$ cat src/rtl/dmem_pkg.sv
// Shared definitions for the data-memory arbiter: access sizes, FSM states,
// and the store byte-enable lookup.
package dmem_pkg;

    typedef enum logic [1:0] {
        SZ_BYTE = 2'b00,
        SZ_HALF = 2'b01,
        SZ_WORD = 2'b10
    } size_e;

    typedef enum logic [1:0] {
        ST_IDLE  = 2'b00,
        ST_ISSUE = 2'b01,
        ST_RESP  = 2'b10
    } state_e;

    // Low-aligned byte-lane enables; the memory rotates lanes by address,
    // so a store only ever uses the bottom lanes. Size 11 behaves as word.
    function automatic logic [3:0] size_to_be(input logic [1:0] size);
        case (size)
            SZ_BYTE: size_to_be = 4'b0001;
            SZ_HALF: size_to_be = 4'b0011;
            default: size_to_be = 4'b1111;
        endcase
    endfunction

endpackage

$ cat src/rtl/dmem_load_ext.sv
// Load data extension: selects the low byte/half/word of the rotated memory
// read data and sign- or zero-extends it to 32 bits.
module dmem_load_ext
    import dmem_pkg::*;
(
    input  logic [1:0]  size_i,
    input  logic        uns_i,
    input  logic [31:0] data_i,
    output logic [31:0] data_o
);

    // Extend the addressed field; the sign bit is suppressed for unsigned loads
    always_comb begin
        data_o = data_i;
        case (size_i)
            SZ_BYTE: data_o = {{24{~uns_i & data_i[7]}},  data_i[7:0]};
            SZ_HALF: data_o = {{16{~uns_i & data_i[15]}}, data_i[15:0]};
            default: data_o = data_i;
        endcase
    end

endmodule

$ cat src/rtl/dmem_arbiter.sv
// Two-requester (CPU = A, DMA = B) round-robin arbiter in front of a
// rotating byte-lane data memory with 1-cycle synchronous read.
// Optional build macro DMEM_ARB_ALIGN_CHECK_EN adds a_err/b_err ports and
// suppresses misaligned half/word accesses (granted, no write, no response).
module dmem_arbiter
    import dmem_pkg::*;
#(
    parameter int ADDR_W = 12
)
(
    input  logic        Clk,
    input  logic        Rst_n,
    input  logic        a_req,
    input  logic        a_we,
    input  logic [1:0]  a_size,
    input  logic        a_uns,
    input  logic [31:0] a_addr,
    input  logic [31:0] a_wdata,
    input  logic        b_req,
    input  logic        b_we,
    input  logic [1:0]  b_size,
    input  logic        b_uns,
    input  logic [31:0] b_addr,
    input  logic [31:0] b_wdata,
    output logic        a_gnt,
    output logic        b_gnt,
    output logic        a_rvalid,
    output logic        b_rvalid,
    output logic [31:0] a_rdata,
    output logic [31:0] b_rdata,
`ifdef DMEM_ARB_ALIGN_CHECK_EN
    output logic        a_err,
    output logic        b_err,
`endif
    output logic [31:0] mem_addr,
    output logic [31:0] mem_wdata,
    output logic [3:0]  mem_wr,
    input  logic [31:0] mem_rdata
);

    state_e              state_q, state_d;
    logic                last_b_q;      // 1 = B was granted most recently
    logic                sel_b_q;       // current access belongs to B
    logic                we_q;
    logic [1:0]          size_q;
    logic                uns_q;
    logic [ADDR_W-1:0]   addr_q;
    logic [31:0]         wdata_q;
    logic [31:0]         a_rdata_q, b_rdata_q;
    logic                mis_q;         // latched access is misaligned (check build only)

    logic                req_any;
    logic                pick_b;
    logic                win_we;
    logic [1:0]          win_size;
    logic                win_uns;
    logic [31:0]         win_addr;
    logic [31:0]         win_wdata;
    logic [31:0]         ext_data;
    logic                in_issue, in_resp;

    // Round-robin pick and mux of the winning requester's fields
    always_comb begin
        req_any   = a_req | b_req;
        pick_b    = b_req & (~a_req | ~last_b_q);
        win_we    = pick_b ? b_we    : a_we;
        win_size  = pick_b ? b_size  : a_size;
        win_uns   = pick_b ? b_uns   : a_uns;
        win_addr  = pick_b ? b_addr  : a_addr;
        win_wdata = pick_b ? b_wdata : a_wdata;
    end

    // Next-state: stores and suppressed accesses finish after ISSUE, loads add RESP
    always_comb begin
        state_d = state_q;
        case (state_q)
            ST_IDLE:  if (req_any) state_d = ST_ISSUE;
            ST_ISSUE: state_d = (we_q || mis_q) ? ST_IDLE : ST_RESP;
            ST_RESP:  state_d = ST_IDLE;
            default:  state_d = ST_IDLE;
        endcase
    end

    // State, arbitration pointer, latched request and held response data
    always_ff @(posedge Clk or negedge Rst_n) begin
        if (!Rst_n) begin
            state_q   <= ST_IDLE;
            last_b_q  <= 1'b1;
            sel_b_q   <= 1'b0;
            we_q      <= 1'b0;
            size_q    <= 2'b00;
            uns_q     <= 1'b0;
            addr_q    <= '0;
            wdata_q   <= '0;
            a_rdata_q <= '0;
            b_rdata_q <= '0;
        end else begin
            state_q <= state_d;
            if (state_q == ST_IDLE && req_any) begin
                sel_b_q  <= pick_b;
                last_b_q <= pick_b;
                we_q     <= win_we;
                size_q   <= win_size;
                uns_q    <= win_uns;
                addr_q   <= win_addr[ADDR_W-1:0];
                wdata_q  <= win_wdata;
            end
            if (state_q == ST_RESP) begin
                if (sel_b_q) b_rdata_q <= ext_data;
                else         a_rdata_q <= ext_data;
            end
        end
    end

`ifdef DMEM_ARB_ALIGN_CHECK_EN
    // Classify the winning access as misaligned when it is accepted
    always_ff @(posedge Clk or negedge Rst_n) begin
        if (!Rst_n) begin
            mis_q <= 1'b0;
        end else if (state_q == ST_IDLE && req_any) begin
            mis_q <= (win_size == SZ_HALF && win_addr[0]) ||
                     (win_size[1] && win_addr[1:0] != 2'b00);
        end
    end
    assign a_err = in_issue & ~sel_b_q & mis_q;
    assign b_err = in_issue &  sel_b_q & mis_q;
`else
    assign mis_q = 1'b0;
`endif

    // Address bits above ADDR_W are deliberately dropped
    generate
        if (ADDR_W < 32) begin : g_addr_hi
            logic unused_addr_hi;
            assign unused_addr_hi = ^win_addr[31:ADDR_W];
        end
    endgenerate

    dmem_load_ext u_load_ext (
        .size_i (size_q),
        .uns_i  (uns_q),
        .data_i (mem_rdata),
        .data_o (ext_data)
    );

    assign in_issue  = (state_q == ST_ISSUE);
    assign in_resp   = (state_q == ST_RESP);
    assign mem_addr  = 32'(addr_q);
    assign mem_wdata = wdata_q;
    assign mem_wr    = (in_issue && we_q && !mis_q) ? size_to_be(size_q) : 4'b0000;
    assign a_gnt     = in_issue & ~sel_b_q;
    assign b_gnt     = in_issue &  sel_b_q;
    assign a_rvalid  = in_resp  & ~sel_b_q;
    assign b_rvalid  = in_resp  &  sel_b_q;
    assign a_rdata   = a_rvalid ? ext_data : a_rdata_q;
    assign b_rdata   = b_rvalid ? ext_data : b_rdata_q;

endmodule

$ cat config.mk
export PLATFORM = asap7
export DESIGN_NAME = dmem_arbiter
export DESIGN_NICKNAME = d
export VERILOG_FILES = /design/src/rtl/dmem_pkg.sv /design/src/rtl/dmem_load_ext.sv /design/src/rtl/dmem_arbiter.sv
export SDC_FILE = /design/constraint.sdc
export NUM_CORES = 1
export LEC_CHECK = 0
export BUFFER_PORTS_ARGS = -buffer_cell BUFx4_ASAP7_75t_R
export CORE_ASPECT_RATIO = 1.4
export CORE_MARGIN = 1
export CORE_UTILIZATION = 49
export CORNER = TC
export DETAILED_ROUTE_END_ITERATION = 12
export PLACE_DENSITY = 0.83
export SYNTH_ARGS = -nofsm -noshare
export SYNTH_HDL_FRONTEND = slang
export SYNTH_SLANG_ARGS = --single-unit
$ cat constraint.sdc
# times in ps, capacitances in fF
create_clock -name Clk -period 320 [get_ports Clk]
set_input_delay 64 -clock Clk [delete_from_list [all_inputs] [get_ports Clk]]
set_output_delay 64 -clock Clk [all_outputs]
set_load 1 [all_outputs]
==> flow_summary.ini, run 1 <==
[run_status]
outcome = finished with violations
violations = negative setup slack

[floorplan]
pin_count = 308
initial_core_util = 0.498
die_y_um = 17.6
num_rows = 57
dieArea_um2 = 230
core-area_um2 = 170
fp.dieW_um = 13.1

[final_layout]
finish.utilization = 0.772
syn_to_final_growth_pct = 55.0
n_antenna_cell = 0
drive_gt1_frac = 0.538
fin_nets = 1148

[placed_design]
place.gp.congestion = 0.555
port_buffers = 247
post-place-ws_ps = -4.67
hpwlAfterDp_um = 1610

[sta]
timing.final.ws_setup_ps = -68.9
fin_skew_ps = 5.17
clock.fmax_mhz = 2570
fin_crit_sh = 1.22
min_period_ps = 389
hold_violations = 0
holdWs_ps = 9.52
final-setup-viol-count = 67
slew_headroom = 0.672
worst_slew_pin_slew_ps = 105
rsz0062_at_grt = yes
finalMaxSlewViolations = 0

[critical_path]
cp-startpoint = size_q[0]
worstPathArrival_ps = 325
r2r-end = mem_wdata[27]
path_max_fanout = 8
slowest_stage = DFFASRHQNx1
cpPeakStageDelay_ps = 66
path_buf_inv = 2
worstSetupPathDepth = 6
end_kind = output pin
critPathLaunchType = flop
cp.required_ps = 256
rr_startpoint = state_q[1]
worstRegToRegCells = 7
regToRegSetupSlack_ps = 38
crit_chain = AND2x2 -> AO21x2 -> NAND3x2 -> BUFx24 -> AOI22x1 -> BUFx4f
path_delay_family = flip-flops
critical_path_class = reg2out

[detailed_routing]
wl_m3_um = 1160
first_pass_iters = 4
vias_per_cell = 6.42
wl_m4_um = 328
first_iter_violations = 93
drtAntennaViolNets = 0
via_count = 7064
drt-total-wl_um = 2320
route.detailed.drc = 0
wl_per_cell_um = 2.11
wl_m2_um = 680

[clocking]
cts_sinks = 116
h-tree-depth = 4
clockBufferDepth = 2
clk_pin_slew_ps = 14
numCtsBuffers = 17
cts_tree = done
cts_root_buf = BUFx4
clock_latency_ps = 82

[power_and_ir_drop]
p_leak_nw = 112
intPower_mw = 2.03
clockPowerShare = 0.166
p_sw_uw = 934
pwr-share-seq = 0.289
swShare = 0.315
power_density_nw_per_um2 = 22600
combinationalPowerShare = 0.544
ir_worst_vdd_v = 0.0127

[global_routing]
grt_first_pass_wirelength_um = 3460
grt.total_usage = 0.118
first_global_vias = 6731
grt_max_degree = 39
overflow = 0

[synthesis]
post-synth-top-area-cell = DFFASRHQNx1
synth_cells = 549
yosysTopAreaCellShare = 0.518
netlist_top_cells_area = DFFASRHQNx1 52%, OA22x2 7.7%, AO21x1 7.2%, AOI22x1 6.0%, OA21x2 5.9%
yosysSeqAreaShare = 0.518
synthSimpleGateAreaFrac = 0.0985
synthAdderAreaFrac = 0
yosys_warnings = 1
syn_area_um2 = 84.8
synth_cell_types = 25
synth_xor_area_frac = 0
synth_compound_area_frac = 0.278
synth_comb_area_leader = compound AO/OA/AOI/OAI gates
ys_ff_latch = 116
syn_avg_cell_area_um2 = 0.154

[run]
drv_cap = 0

[worst_hold_path]
hold_path_class = in2async
[through the flow]
step	instances	power [mW]	TNS [ps]	cell area, um^2
3_5_place_dp	1013	2.21	-53.3	117
4_1_cts	1079	2.87	-3698	128
5_1_grt	1101	3.05	-4594	131
3_3_place_gp	1013	2.20	0	117
6_report	1101	2.97	-3809	131
2_1_floorplan	683	1.67	0	90.7
[power by group through the flow]
stage / clock, mW / sequential, mW / combinational [mW]
2_1_floorplan: 0 / 0.849 / 0.819
3_3_place_gp: 0 / 0.857 / 1.34
3_5_place_dp: 0 / 0.862 / 1.35
4_1_cts: 0.495 / 0.851 / 1.52
5_1_grt: 0.509 / 0.867 / 1.68
6_report: 0.492 / 0.858 / 1.61
[cells in the final DEF, fill, tap and decap left out, types with 2 or more instances in the layout]
cell	n
AND2x2	46
AND2x4	2
AND3x1	4
AO21x1	69
AOI21x1	3
AOI22x1	35
BUFx10	22
BUFx12f	5
BUFx16f	2
BUFx2	2
BUFx3	61
BUFx4	191
BUFx4f	53
BUFx6f	22
BUFx8	2
DFFASRHQNx1	116
INVx1	63
INVx2	3
INVx3	2
INVx4	5
NAND2x1	20
NOR2x1	4
NOR2x2	13
OA21x2	49
OA22x2	45
OAI21x1	4
OR3x1	2
TIEHIx1	116
TIELOx1	20
[metal layers]
layer / GRT usage / vias up / share of wire
M7: 0 / - / 0
M1: - / 2534 / -
M4: 0.0754 / 147 / 0.14
M3: 0.233 / 582 / 0.50
M5: 0.0518 / 2 / 0.065
M2: 0.221 / 3799 / 0.29
M6: 0 / 0 / 0
[state kept, by name, summed over array words and instances (netlist names)]
| name | count |
|---|---|
| we_q | 1 |
| state_q | 2 |
| mem_wdata | 32 |
| a_rdata_q | 32 |
| b_rdata_q | 32 |
| sel_b_q | 1 |
| size_q | 2 |
| uns_q | 1 |
| last_b_q | 1 |
| addr_q | 12 |
[cell type report]
class | count | area (um^2)
sequential | 116 | 44.0
timing repair buffer | 336 | 36.8
tap | 114 | 3.32
fill | 725 | 38.9
inverter | 69 | 3.19
tie | 136 | 5.95
clock inverter | 5 | 0.423
multi-input combinational | 300 | 33.0
clock buffer | 25 | 4.81
[worst max-delay path by stage]
stage	endpoint	slack, ps
after detailed placement	b_rdata[24]	-5
after floorplan	b_rdata[18]	46
after global routing	a_rdata[30]	-81
after global placement	b_rdata[24]	0.005
after CTS	a_rdata[22]	-65
final	a_rdata[30]	-69
[synth_stat cells]
cell	instances
INVx2	1
BUFx6f	10
INVx1	65
AO21x1	70
DFFASRHQNx1	116
AND2x4	1
BUFx12f	1
BUFx3	11
OA21x2	49
TIELOx1	1
OA22x2	45
BUFx4f	1
NAND3x1	1
NOR2x1	17
OAI21x1	4
AOI21x1	3
TIEHIx1	1
BUFx2	39
INVx4	2
NAND2x1	21
OR3x1	3
INVx3	1
AND2x2	47
AND3x1	4
AOI22x1	35
[cell families after synthesis]
family / Yosys count
AO/OA/AOI/OAI: 206
buffers and inverters: 131
flip-flops: 116
AND/OR/NAND/NOR: 94
other: 2
[repair_timing]
action	4_1_cts	5_1_grt
setup buffers	28	22
pin swaps	19	17
endpoints found under the setup margin	70	70
resized for setup	84	35
hold buffers	1	0
endpoints found under the hold margin	2	0
gates cloned	7	2
No activity file was read; power rests on OpenSTA's default activity.
==> run 2: changes to the inputs <==
- SETUP_SLACK_MARGIN: not set -> 10.0
==> flow_summary.ini, run 2 (same netlist as run 1, synthesis figures left out) <==
[detailed_routing]
first_iter_violations = 101
wl_per_cell_um = 2.10
vias_per_cell = 6.38
drt-total-wl_um = 2320
drtAntennaViolNets = 0
wl_m2_um = 682
first_pass_iters = 4
route.detailed.drc = 0
via_count = 7030
wl_m3_um = 1160
wl_m4_um = 323

[critical_path]
slowest_stage = DFFASRHQNx1
regToRegSetupSlack_ps = 39
critical_path_class = reg2out
critPathLaunchType = flop
path_max_fanout = 8
crit_chain = AND2x2 -> AO21x2 -> NAND3x2 -> BUFx24 -> AOI22x1 -> BUFx4f
cpPeakStageDelay_ps = 66
path_delay_family = flip-flops
worstPathArrival_ps = 324
cp.required_ps = 256
path_buf_inv = 2
end_kind = output pin

[sta]
slew_headroom = 0.662
clock.fmax_mhz = 2580
fin_skew_ps = 5.50
rsz0062_at_grt = yes
fin_crit_sh = 1.21
timing.final.ws_setup_ps = -68.1
finalMaxSlewViolations = 0
min_period_ps = 388
hold_violations = 0
worst_slew_pin_slew_ps = 108
final-setup-viol-count = 68
holdWs_ps = 8.26

[run_status]
violations = negative setup slack
outcome = finished with violations

[floorplan]
pin_count = 308
fp.dieW_um = 13.1
core-area_um2 = 170
dieArea_um2 = 230
num_rows = 57
die_y_um = 17.6
initial_core_util = 0.498

[power_and_ir_drop]
power_density_nw_per_um2 = 22600
p_leak_nw = 112
ir_worst_vdd_v = 0.0127

[clocking]
cts_tree = done
clock_latency_ps = 82
h-tree-depth = 4
clockBufferDepth = 2
numCtsBuffers = 17
clk_pin_slew_ps = 14
cts_sinks = 116
cts_root_buf = BUFx4

[final_layout]
syn_to_final_growth_pct = 55.1
n_antenna_cell = 0
final_cell_mix = 191 x BUFx4, 116 x DFFASRHQNx1, 116 x TIEHIx1
layout.cells.most_common = BUFx4
drive_gt1_frac = 0.537
multi_input_area_um2 = 32.9
seq_area_um2 = 44.0
fillers = 725
layout.cells.non_filler = 1102
fin_nets = 1149

[placed_design]
port_buffers = 247
place.gp.congestion = 0.555
hpwlAfterDp_um = 1610
dpl.cell_count = 1013
post-place-ws_ps = -4.67

[worst_hold_path]
hold_path_class = in2async

[global_routing]
overflow = 0
grt.total_usage = 0.118
grt_first_pass_wirelength_um = 3460
first_global_vias = 6735
grt_max_degree = 39

[run]
drv_cap = 0
==> run 2: cell types whose count changed in the layout (fill, tap and decap cells not counted) <==
cell	before	now
INVx1	63	64
AND2x4	2	1
INVx2	3	2
BUFx6f	22	23
AND2x2	46	47
==> run 2: repair_timing <==
item,CTS,global route
hold buffers,1,0
endpoints found under the setup margin,70,72
setup buffers,28,23
resized for setup,87,32
cloned,7,2
endpoints found under the hold margin,2,0
pin swaps,20,18
==> run 2: worst paths after layout <==
| check | startpoint | to | depth (start not counted) |
|---|---|---|---|
| setup / recovery | size_q[0] | a_rdata[22] | 6 |
| max in group asynchronous | Rst_n | a_rdata_q[17] | 3 |
| hold / removal | Rst_n | b_rdata_q[11] | 2 |
| hold reg to reg | a_rdata_q[29] | a_rdata_q[29] | 1 |
| min in group Clk | b_size[1] | size_q[1] | 3 |
| setup reg to reg | state_q[1] | mem_wdata[27] | 7 |
==> run 2: metrics by stage <==
| stage | utilization | power [mW] | setup TNS, ps | cell area [um^2] |
|---|---|---|---|---|
| final | 0.772 | 2.97 | -3818 | 132 |
| after CTS | 0.752 | 2.87 | -3701 | 128 |
| after detailed placement | 0.688 | 2.21 | -53.3 | 117 |
| after floorplan | - | 1.67 | 0 | 90.7 |
| after global placement | 0.688 | 2.20 | 0 | 117 |
| after global routing | 0.772 | 3.06 | -4611 | 132 |
==> run 2: worst reg2reg max path: stages (launching register included) <==
cell and delay [ps]:
DFFASRHQNx1 66, BUFx3 28, BUFx4f 20, AND2x4 20, OAI21x1 13, BUFx3 54
AO21x1 38, OA22x2 22
==> run 2: routing by layer <==
| metal | up-vias | global-route usage |
|---|---|---|
| M1 | 2536 | - |
| M2 | 3772 | 0.221 |
| M3 | 575 | 0.233 |
| M4 | 145 | 0.0755 |
| M5 | 2 | 0.0514 |
| M6 | 0 | 0 |
| M7 | - | 0 |
==> run 2: power by group <==
group	internal, mW	switching (mW)
logic	0.962	0.655
clock network	0.314	0.179
registers	0.758	0.100
==> run 2: layout make-up <==
type / count / share of cell area
Tie cell: 136 / 0.0452
Sequential cell: 116 / 0.334
Clock inverter: 5 / 0.00321
Clock buffer: 25 / 0.0366
Tap cell: 114 / 0.0253
Inverter: 69 / 0.0242
Timing Repair Buffer: 337 / 0.281
Multi-Input combinational cell: 300 / 0.250
==> run 3: changes to the inputs <==
- SKIP_CTS_REPAIR_TIMING: not set -> 1
==> flow_summary.ini, run 3 (same netlist as run 1, synthesis figures left out) <==
[run_status]
outcome = finished with violations
violations = negative setup slack

[clocking]
cts_root_buf = BUFx4
cts_tree = done
cts_sinks = 116
clock_latency_ps = 82
clockBufferDepth = 2
numCtsBuffers = 17
h-tree-depth = 4
clk_pin_slew_ps = 14

[sta]
worst_slew_pin_slew_ps = 106
fin_crit_sh = 1.22
clock.fmax_mhz = 2560
timing.final.ws_setup_ps = -70.2
tns_ps = -4182
hold_violations = 0
min_period_ps = 390
rsz0062_at_grt = yes
finalMaxSlewViolations = 0
fin_skew_ps = 5.26
final-setup-viol-count = 69
slew_headroom = 0.669

[floorplan]
num_rows = 57
dieArea_um2 = 230
pin_count = 308
fp.dieW_um = 13.1
core-area_um2 = 170
die_y_um = 17.6
initial_core_util = 0.498

[global_routing]
grt.total_usage = 0.110
grt_max_degree = 39
overflow = 0
grt_first_pass_wirelength_um = 3260
first_global_vias = 6394

[power_and_ir_drop]
power_density_nw_per_um2 = 22300
intPower_mw = 1.96
ir_worst_vdd_v = 0.0121
p_sw_uw = 899
p_leak_nw = 106
swShare = 0.314
pwr-share-seq = 0.300
clockPowerShare = 0.173
combinationalPowerShare = 0.527

[critical_path]
path_max_fanout = 7
cp.required_ps = 256
critPathLaunchType = flop
slowest_stage = DFFASRHQNx1
crit_chain = INVx1 -> OR3x2 -> INVx4 -> BUFx6f -> OA21x2 -> AOI22x1 -> BUFx4f
critical_path_class = reg2out
cpPeakStageDelay_ps = 67
worstPathArrival_ps = 326
end_kind = output pin

[detailed_routing]
via_count = 6835
drt-total-wl_um = 2190
wl_m4_um = 309
first_pass_iters = 4
route.detailed.drc = 0
vias_per_cell = 6.33
first_iter_violations = 75
drtAntennaViolNets = 0
wl_m3_um = 1070
wl_per_cell_um = 2.03
wl_m2_um = 676

[final_layout]
drive_gt1_frac = 0.519
layout.cells.non_filler = 1079
n_antenna_cell = 0
multi_input_area_um2 = 32.5
layout.cells.most_common = BUFx4
syn_to_final_growth_pct = 51.0
fillers = 780
final_cell_mix = 196 x BUFx4, 116 x DFFASRHQNx1, 116 x TIEHIx1
fin_nets = 1126
seq_area_um2 = 44.0

[placed_design]
port_buffers = 247
place.gp.congestion = 0.555
dpl.cell_count = 1013
hpwlAfterDp_um = 1610

[run]
drv_cap = 0

[worst_hold_path]
hold_path_class = in2async
## run 3: power groups by stage
stage / clock network, mW / logic (mW) / registers (mW)
2_1_floorplan: 0 / 0.819 / 0.849
4_1_cts: 0.495 / 1.36 / 0.853
6_report: 0.494 / 1.51 / 0.858
3_5_place_dp: 0 / 1.35 / 0.862
5_1_grt: 0.510 / 1.57 / 0.867
3_3_place_gp: 0 / 1.34 / 0.857
## run 3: metrics by stage
| step | setup slack [ps] | hold WS (ps) | util | cell area, um^2 | power, mW |
|---|---|---|---|---|---|
| 6_report | -70.2 | 9.48 | 0.752 | 128 | 2.86 |
| 5_1_grt | -81.5 | 4.95 | 0.752 | 128 | 2.95 |
| 4_1_cts | -86.2 | -4.24 | 0.719 | 122 | 2.71 |
| 3_5_place_dp | -4.67 | 54.6 | 0.688 | 117 | 2.21 |
| 3_3_place_gp | 0.00522 | 54.1 | 0.688 | 117 | 2.20 |
| 2_1_floorplan | 45.6 | 37.3 | - | 90.7 | 1.67 |
## run 3: metal layers
| metal | vias to the layer above | global-route usage |
|---|---|---|
| M3 | 526 | 0.212 |
| M6 | 0 | 0 |
| M7 | - | 0 |
| M4 | 149 | 0.0752 |
| M2 | 3668 | 0.209 |
| M1 | 2490 | - |
| M5 | 2 | 0.0491 |
## run 3: layout make-up
class,count,area share
Clock buffer,25,0.0376
Clock inverter,5,0.00330
Inverter,69,0.0248
Multi-Input combinational cell,300,0.254
Sequential cell,116,0.343
Tap cell,114,0.0260
Tie cell,136,0.0464
Timing Repair Buffer,314,0.265
## run 3: final timing paths
| check | cells after the start | end | startpoint | slack [ps] |
|---|---|---|---|---|
| max | 7 | a_rdata[31] | sel_b_q | -70 |
| min | 2 | a_rdata_q[11] | Rst_n | 9 |
| max in group asynchronous | 3 | a_rdata_q[17] | Rst_n | 205 |
| min reg2reg | 1 | b_rdata_q[23] | b_rdata_q[23] | 56 |
| max reg2reg | 9 | a_rdata_q[27] | sel_b_q | 37 |
| min in group Clk | 3 | size_q[1] | b_size[1] | 13 |
## run 3: worst max-delay path, delay by kind of cell (launching register included)
| kind | cells | cell delay (ps) |
|---|---|---|
| DFF | 1 | 67 |
| buffers and inverters | 4 | 88 |
| and+or+nand+nor | 1 | 48 |
| AOI/OAI and AO/OA | 2 | 40 |
